**config.mk**
```make
export PLATFORM = asap7
export DESIGN_NAME = crc_gen_5bit_tx_flat
export DESIGN_NICKNAME = d
export VERILOG_FILES = /design/src/rtl/crc_gen_5bit_tx_if.sv /design/src/rtl/crc_gen_5bit_tx.sv /design/src/flat_wrapper.sv
export SDC_FILE = /design/constraint.sdc
export NUM_CORES = 1
export LEC_CHECK = 0
export BUFFER_PORTS_ARGS = -buffer_cell BUFx2_ASAP7_75t_R
export CAP_MARGIN = 20
export CORE_ASPECT_RATIO = 1.1
export CORE_MARGIN = 1.5
export CORE_UTILIZATION = 35
export CORNER = BC
export DETAILED_ROUTE_END_ITERATION = 8
export GPL_TIMING_DRIVEN = 0
export SLEW_MARGIN = 20
export SYNTH_ARGS = -nofsm -noshare
export SYNTH_HDL_FRONTEND = slang
export SYNTH_SLANG_ARGS = --single-unit
```
**constraint.sdc**
```tcl
# times in ps, capacitances in fF
create_clock -name clk -period 210 [get_ports clk]
set_input_delay 21 -clock clk [delete_from_list [all_inputs] [get_ports clk]]
set_output_delay 21 -clock clk [all_outputs]
set_load 0.5 [all_outputs]
```
**src/rtl/crc_gen_5bit_tx_if.sv**
```systemverilog
// Bus bundle for the USB token CRC5 transmitter: start/payload request, bit strobe and serial results.
// err_inject exists only when CRC5_ERR_INJECT_EN is defined.
interface crc_gen_5bit_tx_if #(
    parameter int PAYLOAD_BITS = 11
);
    logic                    start;
    logic [PAYLOAD_BITS-1:0] payload;
    logic                    shift_enable;
`ifdef CRC5_ERR_INJECT_EN
    logic                    err_inject;
`endif
    logic                    serial_out;
    logic                    busy;
    logic                    done;
    logic [4:0]              crc_out;

    modport master (
        output start, payload, shift_enable,
`ifdef CRC5_ERR_INJECT_EN
        output err_inject,
`endif
        input  serial_out, busy, done, crc_out
    );

    modport slave (
        input  start, payload, shift_enable,
`ifdef CRC5_ERR_INJECT_EN
        input  err_inject,
`endif
        output serial_out, busy, done, crc_out
    );
endinterface

```
**src/rtl/crc_gen_5bit_tx.sv**
```systemverilog
// USB token CRC5 transmitter: serialises an 11-bit payload LSB first, then the complemented CRC5 MSB first.
// Optional macro CRC5_ERR_INJECT_EN adds err_inject, which sends the CRC uncomplemented.
module crc_gen_5bit_tx #(
    parameter int PAYLOAD_BITS = 11
) (
    input logic              clk,
    input logic              sync_rst,
    crc_gen_5bit_tx_if.slave bus
);
    localparam int CW = ($clog2(PAYLOAD_BITS) > 3) ? $clog2(PAYLOAD_BITS) : 3;

    typedef enum logic [1:0] {
        IDLE = 2'd0,
        DATA = 2'd1,
        CRC  = 2'd2,
        DONE = 2'd3
    } state_t;

    state_t                  state_r;
    logic [PAYLOAD_BITS-1:0] shreg_r;
    logic [4:0]              crc_r;
    logic [CW-1:0]           cnt_r;
    logic                    inject_r;
    logic                    serial_out_r;
    logic                    busy_r;
    logic                    done_r;
    logic [4:0]              crc_out_r;
    logic [4:0]              crc_next_s;
    logic                    inject_in_s;

    function automatic logic [4:0] crc5_step(input logic [4:0] c, input logic d);
        logic fb;
        fb = c[4] ^ d;
        return {c[3:0], 1'b0} ^ (fb ? 5'b00101 : 5'b00000);
    endfunction

`ifdef CRC5_ERR_INJECT_EN
    assign inject_in_s = bus.err_inject;
`else
    assign inject_in_s = 1'b0;
`endif

    assign crc_next_s = crc5_step(crc_r, shreg_r[0]);

    // Frame sequencer; serial_out is registered one bit ahead so it is valid the cycle after each strobe.
    always_ff @(posedge clk) begin
        if (sync_rst) begin
            state_r      <= IDLE;
            shreg_r      <= '0;
            crc_r        <= 5'b11111;
            cnt_r        <= '0;
            inject_r     <= 1'b0;
            serial_out_r <= 1'b0;
            busy_r       <= 1'b0;
            done_r       <= 1'b0;
            crc_out_r    <= 5'b00000;
        end else begin
            case (state_r)
                IDLE: begin
                    done_r <= 1'b0;
                    if (bus.start) begin
                        shreg_r      <= bus.payload;
                        crc_r        <= 5'b11111;
                        cnt_r        <= '0;
                        inject_r     <= inject_in_s;
                        serial_out_r <= bus.payload[0];
                        busy_r       <= 1'b1;
                        state_r      <= DATA;
                    end else begin
                        serial_out_r <= 1'b0;
                        busy_r       <= 1'b0;
                    end
                end
                DATA: begin
                    if (bus.shift_enable) begin
                        crc_r   <= crc_next_s;
                        shreg_r <= shreg_r >> 1;
                        if (cnt_r == CW'(PAYLOAD_BITS - 1)) begin
                            cnt_r        <= '0;
                            serial_out_r <= ~crc_next_s[4] ^ inject_r;
                            state_r      <= CRC;
                        end else begin
                            cnt_r        <= cnt_r + CW'(1);
                            serial_out_r <= shreg_r[1];
                        end
                    end
                end
                // CRC register is frozen here; only the bit index advances.
                CRC: begin
                    if (bus.shift_enable) begin
                        if (cnt_r == CW'(4)) begin
                            cnt_r        <= '0;
                            serial_out_r <= 1'b0;
                            busy_r       <= 1'b0;
                            done_r       <= 1'b1;
                            crc_out_r    <= ~crc_r ^ {5{inject_r}};
                            state_r      <= DONE;
                        end else begin
                            cnt_r        <= cnt_r + CW'(1);
                            serial_out_r <= ~crc_r[3'd3 - cnt_r[2:0]] ^ inject_r;
                        end
                    end
                end
                DONE: begin
                    done_r  <= 1'b0;
                    state_r <= IDLE;
                end
                default: begin
                    state_r      <= IDLE;
                    serial_out_r <= 1'b0;
                    busy_r       <= 1'b0;
                    done_r       <= 1'b0;
                end
            endcase
        end
    end

    assign bus.serial_out = serial_out_r;
    assign bus.busy       = busy_r;
    assign bus.done       = done_r;
    assign bus.crc_out    = crc_out_r;
endmodule

```
**src/flat_wrapper.sv**
```systemverilog
// flat-port wrapper written by rule: the top's interface ports become plain ports
module crc_gen_5bit_tx_flat 
#(
    parameter int PAYLOAD_BITS = 11
)
  (clk, sync_rst, bus_start, bus_payload, bus_shift_enable, bus_serial_out, bus_busy, bus_done, bus_crc_out);
  crc_gen_5bit_tx_if #(.PAYLOAD_BITS(PAYLOAD_BITS)) bus_i ();
  input logic clk;
  input logic sync_rst;
  input wire logic [$bits(bus_i.start)-1:0] bus_start;
  input wire logic [$bits(bus_i.payload)-1:0] bus_payload;
  input wire logic [$bits(bus_i.shift_enable)-1:0] bus_shift_enable;
  output wire logic [$bits(bus_i.serial_out)-1:0] bus_serial_out;
  output wire logic [$bits(bus_i.busy)-1:0] bus_busy;
  output wire logic [$bits(bus_i.done)-1:0] bus_done;
  output wire logic [$bits(bus_i.crc_out)-1:0] bus_crc_out;
  assign bus_i.start = bus_start;
  assign bus_i.payload = bus_payload;
  assign bus_i.shift_enable = bus_shift_enable;
  assign bus_serial_out = bus_i.serial_out;
  assign bus_busy = bus_i.busy;
  assign bus_done = bus_i.done;
  assign bus_crc_out = bus_i.crc_out;
  crc_gen_5bit_tx #(.PAYLOAD_BITS(PAYLOAD_BITS)) u_core (.clk(clk), .sync_rst(sync_rst), .bus(bus_i));
endmodule
```
==> impl_metrics.toml, run 1 <==
[global_route]
grt_pass1_wl_microns = 721
grtUsageTotal_pct = 4.36
grt_max_degree = 11
grt_pass1_vias = 1553
grt_remaining_overflow = 0

[floorplan]
pin_count = 23
core_sq_um = 65.1
dieArea_sq_um = 126
rows = 31
die_y_microns = 11.6
fp.dieW_microns = 10.8
start_util_pct = 36.3

[drt]
wl_microns = 442
drtAntennaViolNets = 0
via_count = 1651
first_pass_iters = 2
drc = 0
drt_iter0_markers = 34
routed_via_density = 6.09
wire_per_inst_microns = 1.63

[clock_tree]
cts_repair_resize_count = 0
cts_buffer_depth = 2
cts.sinks = 30
insertion_delay_ps = 37
cts_tree = "done"
clock-root-buffer = "BUFx2"
cts_inserted_buffers = 5
clkTransAtPathRegs_ps = 21
htree_num_levels = 2

[sta]
fin_skew_ps = 2.55
relSlewSlack_pct = 85.8
tns_ps = 0
setup_violations = 0
holdWs_ps = 5.53
period_share_pct = 85.2
post-route-min-period_ps = 179
max_freq_mhz = 5590
tightest_slew_ps = 45.4
rsz0062_at_grt = "false"
maxSlewViolCount = 0
hold_viol = 0

[logic_synthesis]
syn_avg_cell_area_sq_um = 0.132
yosysSeqAreaShare_pct = 37.0
synthCells = 179
yosysWarnings = 1
syn_nets = 194
synth_cell_type_count = 26
synth-seq-cells = 30
syn-cell-area_sq_um = 23.6

[flow_run]
maxCapViolations = 0

[worst_hold_path]
whs_path_depth = 3
hold_path.class = "in -> reg"

[cells_and_area]
final_cell_area_sq_um = 27.8
n_antenna_cell = 0
syn_to_final_growth_pct = 17.8
fin_nets = 223
final_cells = 271
drive_above_1_share_pct = 37.8
final.fill_count = 343

[power_and_ir_drop]
clock_power_share_pct = 31.6
sw_frac_of_total_pct = 27.4
power_density_mw_per_mm2 = 18000
pwr-share-seq_pct = 48.1
internal_power_w = 0.000363
combPwrFrac_pct = 20.3
ir_drop_uv = 3220
p_total_w = 0.000500
switchingPower_w = 0.000137
p_leak_nw = 16.3

[setup_path]
start_kind = "register"
rr_worst_depth = 6
cp_data_arrival_time_ps = 209
cp_max_fo = 10
cp.required_ps = 240
end_kind = "register"
critPathKind = "reg -> reg"
rrSetupSlack_ps = 31

[place]
gp_congestion = 0.495
place_inst = 262
postPlaceCellArea_sq_um = 27.0
hpwl_microns = 325
io_buffer_count = 21

[outcome]
outcome = "finished clean"
-- cells in the mapped netlist --
| cell type | number | share of area [%] |
|---|---|---|
| DFFHQNx1 | 30 | 37 |
| NAND2x1 | 23 | 8.5 |
| INVx1 | 20 | 3.7 |
| OA211x2 | 20 | 9.9 |
| AO21x1 | 16 | 5.9 |
| AOI211x1 | 12 | 8.9 |
| AND3x1 | 8 | 3.0 |
| OR3x1 | 6 | 2.2 |
| BUFx2 | 5 | 1.5 |
| AND2x2 | 4 | 1.5 |
| AOI21x1 | 4 | 2.0 |
| BUFx3 | 4 | 1.5 |
| OA21x2 | 4 | 1.7 |
| BUFx6f | 3 | 1.9 |
| AND4x1 | 2 | 0.86 |
| NAND2x2 | 2 | 1.2 |
| NOR2x1 | 2 | 0.74 |
| OAI21x1 | 2 | 0.99 |
| OR2x2 | 2 | 0.74 |
| OR4x1 | 2 | 0.86 |
| XNOR2x1 | 2 | 1.5 |
| XNOR2x2 | 2 | 1.4 |
| AO211x2 | 1 | 0.99 |
| AO221x1 | 1 | 0.62 |
| INVx4 | 1 | 0.37 |
| OA22x2 | 1 | 0.62 |
-- final timing paths --
kind                          start                 end
setup / recovery  u_core.state_r[1]     u_core.cnt_r[1]
hold / removal      bus_payload[10]  u_core.shreg_r[10]
setup reg to reg  u_core.state_r[1]     u_core.cnt_r[1]
hold reg to reg   u_core.shreg_r[8]   u_core.shreg_r[8]
-- worst max-delay path, stage by stage, from the launching register on --
cell and delay, ps:
DFFHQNx1 55, INVx1 27, AO211x2 26, BUFx6f 16
AO21x1 13, AND2x2 15, AND3x1 17
-- timing repair --
item                      CTS  global route
hold endpoints to repair    4             0
hold buffers                1             0
setup buffers               0             0
-- metrics by stage --
stage          setup WS (ps)  utilization (%)
3_5_place_dp            29.0             41.4
5_1_grt                 25.0             42.8
2_1_floorplan           38.3                -
3_3_place_gp            28.3             41.4
4_1_cts                 30.7             42.8
6_report                31.0             42.8
-- cells by family (layout without fill, tap and decap cells) --
family          after synthesis  count (layout)  share of synthesized area [%]
buf+inv                      33              63                           8.95
flops                        30              30                           37.0
simple gates                 51              51                           19.6
compound gates               61              61                           31.6
xor+xnor                      4               4                           2.84
-- layer usage --
layer  vias up  wire (microns)  track usage [%]
M1         678               -                -
M2         887             187             9.49
M3          67             212             8.37
M4          19              27             1.80
M5           0              15             1.63
M6           0               0                0
M7           -               0                0
-- sequential cells by signal, summed over array words and instances (netlist names) --
name	count
u_core.bus.crc_out	5
u_core.shreg_r	11
u_core.crc_r	5
u_core.state_r	2
u_core.bus.busy	1
u_core.cnt_r	4
u_core.bus.serial_out	1
u_core.bus.done	1
-- placed cells by master, fill, tap and decap left out, types with 3 or more instances in the layout --
master and n:
AND2x2 4, AND3x1 8, AO21x1 16, AOI211x1 12
AOI21x1 4, BUFx2 33, BUFx3 4, BUFx6f 3
DFFHQNx1 30, INVx1 20, NAND2x1 23, OA211x2 20
OA21x2 4, OR3x1 6
-- power by group through the flow --
stage | Clock (W) | Sequential [W] | Combinational [W]
6_report | 0.000158 | 0.000241 | 0.000102
3_3_place_gp | 0 | 0.000249 | 0.000102
2_1_floorplan | 0 | 0.000248 | 0.0000858
3_5_place_dp | 0 | 0.000249 | 0.000101
4_1_cts | 0.000160 | 0.000240 | 0.000102
5_1_grt | 0.000166 | 0.000241 | 0.000107
-- cell type report --
class / count / area [sq um] / share of cell area [%]
multi-input cells: 116 / 12.8 / 45.9
plain buffers: 12 / 1.15 / 4.14
well taps: 62 / 1.81 / 6.50
clock buffers: 8 / 0.787 / 2.83
repair buffers: 22 / 1.60 / 5.76
flip-flops and latches: 30 / 8.75 / 31.4
inverters: 21 / 0.962 / 3.46
No activity file was read; power rests on OpenSTA's default activity.
==> run 2: changes to the inputs <==
--- a/config.mk
+++ b/config.mk
@@ -13,6 +13,8 @@
 export CORNER = BC
 export DETAILED_ROUTE_END_ITERATION = 8
 export GPL_TIMING_DRIVEN = 0
+export HOLD_SLACK_MARGIN = 2.0
+export PLACE_DENSITY = 0.64
 export SLEW_MARGIN = 20
 export SYNTH_ARGS = -nofsm -noshare
 export SYNTH_HDL_FRONTEND = slang
==> run 2 against run 1 <==
Compared with the run above: non-clock buffer count is the same; sequential cell count stayed put; clock power is 27% lower; hold slack gained 1.2 ps; count of clock-buffer cells in the layout is 1 lower; via count is 1.2% lower; sequential share of layout area rose by 0.32 points; fmax fell by 0.68%; die area did not move; critical endpoint unchanged.
==> impl_metrics.toml, run 2 (synthesized netlist as in run 1, its figures left out) <==
[outcome]
outcome = "finished clean"

[floorplan]
dieArea_sq_um = 126
core_sq_um = 65.1
die_y_microns = 11.6
pin_count = 23
start_util_pct = 36.3
fp.dieW_microns = 10.8
rows = 31

[setup_path]
timing.rr.end = "u_core.cnt_r[1]"
rrSetupSlack_ps = 30
cp.required_ps = 239
endpoint = "u_core.cnt_r[1]"
start_kind = "register"
cp_max_fo = 10
critPathKind = "reg -> reg"
r2r_start = "u_core.state_r[1]"
cp_data_arrival_time_ps = 209
end_kind = "register"
critPathLaunch = "u_core.state_r[1]"
rr_worst_depth = 6

[global_route]
grt_remaining_overflow = 0
grt_max_degree = 11
grt_pass1_wl_microns = 735
grt_pass1_vias = 1581
grtUsageTotal_pct = 4.37

[flow_run]
maxCapViolations = 0

[clock_tree]
cts_inserted_buffers = 5
clock-root-buffer = "BUFx2"
cts.sinks = 30
clkTransAtPathRegs_ps = 20
postCtsSetupBuffers = 0
cts_tree = "done"
cts.hold.buffers_added = 1
cts_buffer_depth = 2
cts_repair_resize_count = 0
htree_num_levels = 2
insertion_delay_ps = 36

[cells_and_area]
drive_above_1_share_pct = 37.5
multi_input_area_sq_um = 12.8
largest_reg_flops = 11
fin_nets = 223
syn_to_final_growth_pct = 16.6
final_core_util_pct = 42.3
final_cell_area_sq_um = 27.6
largest_register = "u_core.shreg_r"
final_cell_mix = "BUFx2, DFFHQNx1, NAND2x1, INVx1, OA211x2"
final_common_cell = "BUFx2"
seqCellArea_sq_um = 8.75
final.fill_count = 365
final_cells = 270
n_antenna_cell = 0

[place]
gp_congestion = 0.481
postPlaceCellArea_sq_um = 27.0
hpwl_microns = 326
io_buffer_count = 21
place_inst = 262

[drt]
wire_per_inst_microns = 1.62
first_pass_iters = 2
drt_iter0_markers = 48
drc = 0
routed_via_density = 6.04
drtAntennaViolNets = 0
via_count = 1631
wl_microns = 437

[sta]
hold_viol = 0
post-route-min-period_ps = 180
fin_skew_ps = 2.53
setup_violations = 0
tns_ps = 0
period_share_pct = 85.8
tightest_slew_ps = 45.0
maxSlewViolCount = 0
relSlewSlack_pct = 85.9
max_freq_mhz = 5550
rsz0062_at_grt = "false"

[power_and_ir_drop]
ir_drop_uv = 3780
p_total_w = 0.000458
power_density_mw_per_mm2 = 16600
p_leak_nw = 16.0

[worst_hold_path]
hold_path.class = "in -> reg"
## run 2: changes by cell type in the layout (fill, tap and decap cells not counted)
cell,change
BUFx12,-1
BUFx2,+1
BUFx4f,-1
## run 2: worst min-delay path by stage
stage                               start                 end  depth (start not counted)
after floorplan           bus_payload[10]  u_core.shreg_r[10]                          2
after global placement           sync_rst   u_core.shreg_r[4]                          2
after detailed placement         sync_rst   u_core.shreg_r[5]                          2
after CTS                 bus_payload[10]  u_core.shreg_r[10]                          3
after global routing      bus_payload[10]  u_core.shreg_r[10]                          3
final                     bus_payload[10]  u_core.shreg_r[10]                          3
## run 2: layer usage
layer / wire length (microns) / global-route usage [%] / vias up
M1: - / - / 676
M2: 183 / 9.15 / 885
M3: 215 / 8.97 / 55
M4: 24 / 1.80 / 15
M5: 14 / 1.27 / 0
M6: 0 / 0 / 0
M7: 0 / 0 / -
## run 2: layout make-up
class,instances,share of cell area [%]
Sequential cell,30,31.7
Buffer,12,4.18
Inverter,21,3.49
Tap cell,62,6.56
Timing Repair Buffer,22,5.82
Multi-Input combinational cell,116,46.3
Clock buffer,7,1.85
## run 2: power by group
part	switching [W]	internal, W
combinational	0.0000508	0.0000507
sequential	0.00000918	0.000231
clock	0.0000716	0.0000442
total	0.000132	0.000326
## run 2: worst max-delay path: stages, from the launching register on
cell and delay [ps]:
DFFHQNx1 55, INVx1 27, AO211x2 26, BUFx6f 16, AO21x1 13, AND2x2 16, AND3x1 17
## run 2: stage by stage
| step | worst slack [ps] | hold WS [ps] |
|---|---|---|
| finish | 29.8 | 6.69 |
| global route | 24.4 | 4.64 |
| CTS | 31.2 | 5.74 |
| detailed placement | 28.1 | 39.1 |
| global placement | 27.6 | 38.5 |
| floorplan | 38.3 | 35.1 |
==> run 3: changes to the inputs <==
--- a/config.mk
+++ b/config.mk
@@ -9,12 +9,12 @@
 export CAP_MARGIN = 20
 export CORE_ASPECT_RATIO = 1.1
 export CORE_MARGIN = 1.5
-export CORE_UTILIZATION = 35
+export CORE_UTILIZATION = 49
 export CORNER = BC
 export DETAILED_ROUTE_END_ITERATION = 8
 export GPL_TIMING_DRIVEN = 0
 export HOLD_SLACK_MARGIN = 2.0
-export PLACE_DENSITY = 0.64
+export PLACE_DENSITY = 0.71
 export SLEW_MARGIN = 20
 export SYNTH_ARGS = -nofsm -noshare
 export SYNTH_HDL_FRONTEND = slang
==> run 3 against run 2 <==
Compared with the run above: clock skew rose by 0.58 ps; critical path depth did not move; total power rose by 23%; first-iteration DRC count fell by 58%; largest power group unchanged; routed wire length fell by 1.8%; critical path type unchanged; sequential share of layout area fell by 0.40 points.
==> impl_metrics.toml, run 3 (synthesized netlist as in run 1, its figures left out) <==
[drt]
drc = 0
drt_iter0_markers = 20
via_count = 1680
wl_microns = 429
routed_via_density = 6.44
wire_per_inst_microns = 1.64
drtAntennaViolNets = 0
first_pass_iters = 2

[clock_tree]
cts_inserted_buffers = 5
clock-root-buffer = "BUFx2"
cts.sinks = 30
htree_num_levels = 2
insertion_delay_ps = 38
postCtsSetupBuffers = 0
clkTransAtPathRegs_ps = 24
cts_buffer_depth = 2
cts_tree = "done"

[place]
hpwl_microns = 334
io_buffer_count = 21
gp_congestion = 0.512

[setup_path]
timing.rr.end = "u_core.cnt_r[3]"
cpMaxStageDelayCell = "DFFHQNx1"
cp_data_arrival_time_ps = 211
cp_max_fo = 10
slowest_delay_ps = 56
rr_worst_depth = 6
start_kind = "register"
end_kind = "register"
rrSetupSlack_ps = 29
cp.required_ps = 240
crit_buf_inv = 2
cp_top_family = "flip-flops"
r2r_start = "u_core.state_r[1]"
critPathKind = "reg -> reg"
cp_cell_sequence = "INVx1 -> AO211x2 -> BUFx6f -> AO21x1 -> AND2x2 -> AND3x1"
critPathLaunch = "u_core.state_r[1]"

[global_route]
grt_remaining_overflow = 0
grtUsageTotal_pct = 5.52
grt_max_degree = 11
grt_pass1_vias = 1579
grt_pass1_wl_microns = 706

[cells_and_area]
multi_input_area_sq_um = 12.8
drive_above_1_share_pct = 37.8
seqCellArea_sq_um = 8.75
final_core_util_pct = 60.3
n_antenna_cell = 0
fin_nets = 223
final_cell_mix = "BUFx2, DFFHQNx1, NAND2x1, INVx1, OA211x2"
final.fill_count = 251
largest_register = "u_core.shreg_r"
final_common_cell = "BUFx2"
syn_to_final_growth_pct = 18.1
largest_reg_flops = 11

[floorplan]
pin_count = 23
core_sq_um = 46.2
rows = 26
die_y_microns = 10.3
fp.dieW_microns = 9.62
dieArea_sq_um = 98.9
start_util_pct = 51.1

[power_and_ir_drop]
ir_drop_uv = 4360
p_leak_nw = 16.7
power_density_mw_per_mm2 = 20100

[flow_run]
maxCapViolations = 0

[sta]
hold_viol = 0
post-route-min-period_ps = 181
setup_violations = 0
rsz0062_at_grt = "false"
period_share_pct = 86.1
tightest_slew_ps = 45.7
fin_skew_ps = 3.11
max_freq_mhz = 5530
maxSlewViolCount = 0
tns_ps = 0
relSlewSlack_pct = 85.7

[worst_hold_path]
min_from = "bus_payload[10]"
whs_path_depth = 3
min_to = "u_core.shreg_r[10]"
hold_path.class = "in -> reg"

[outcome]
outcome = "finished clean"
-- run 3: worst max-delay path by stage --
| stage | to | slack (ps) | cells after the start |
|---|---|---|---|
| 6_report | u_core.cnt_r[3] | 29 | 6 |
| 5_1_grt | u_core.cnt_r[3] | 23 | 6 |
| 4_1_cts | u_core.cnt_r[3] | 30 | 6 |
| 3_5_place_dp | u_core.cnt_r[3] | 29 | 6 |
| 3_3_place_gp | u_core.cnt_r[1] | 30 | 6 |
| 2_1_floorplan | u_core.cnt_r[1] | 38 | 6 |
-- run 3: final cells by class --
cell class,instances,area share [%]
Tap cell,52,5.43
Timing Repair Buffer,22,5.75
Buffer,12,4.13
Multi-Input combinational cell,116,45.8
Clock buffer,8,4.13
Inverter,21,3.45
Sequential cell,30,31.3
-- run 3: routing by layer --
layer / up-vias / wire length [microns] / GRT usage, %
M4: 17 / 35 / 2.70
M6: 0 / 0 / 0
M7: - / 0 / 0
M1: 676 / - / -
M3: 73 / 213 / 11.0
M2: 914 / 164 / 11.3
M5: 0 / 15 / 1.86
-- run 3: report_power, final --
part / switching, W / internal (W) / total (W)
Sequential: 0.00000924 / 0.000231 / 0.000240
Clock: 0.0000814 / 0.000138 / 0.000220
Combinational: 0.0000512 / 0.0000507 / 0.000102
Total: 0.000142 / 0.000420 / 0.000562
-- run 3: worst register-to-register path: cells and delay by family, from the launching register on --
family                 cells  stage delay (ps)
AO/OA/AOI/OAI              2               39
buffers and inverters      2               45
flip-flops                 1               56
AND/OR/NAND/NOR            2               33
-- run 3: timing repair --
item	4_1_cts	5_1_grt
resized for setup	0	0
hold buffers	1	0
endpoints found under the hold margin	4	0
-- run 3: per-stage QoR --
stage	total power (W)	area, sq um	instances	setup WS [ps]	hold slack, ps
detailed placement	0.000350	26.7	252	29.0	39.1
CTS	0.000564	27.9	261	30.2	4.29
floorplan	0.000333	23.6	179	38.3	35.1
global placement	0.000349	26.7	252	30.0	38.2
global route	0.000575	27.9	261	23.5	3.62
finish	0.000562	27.9	261	29.2	3.95
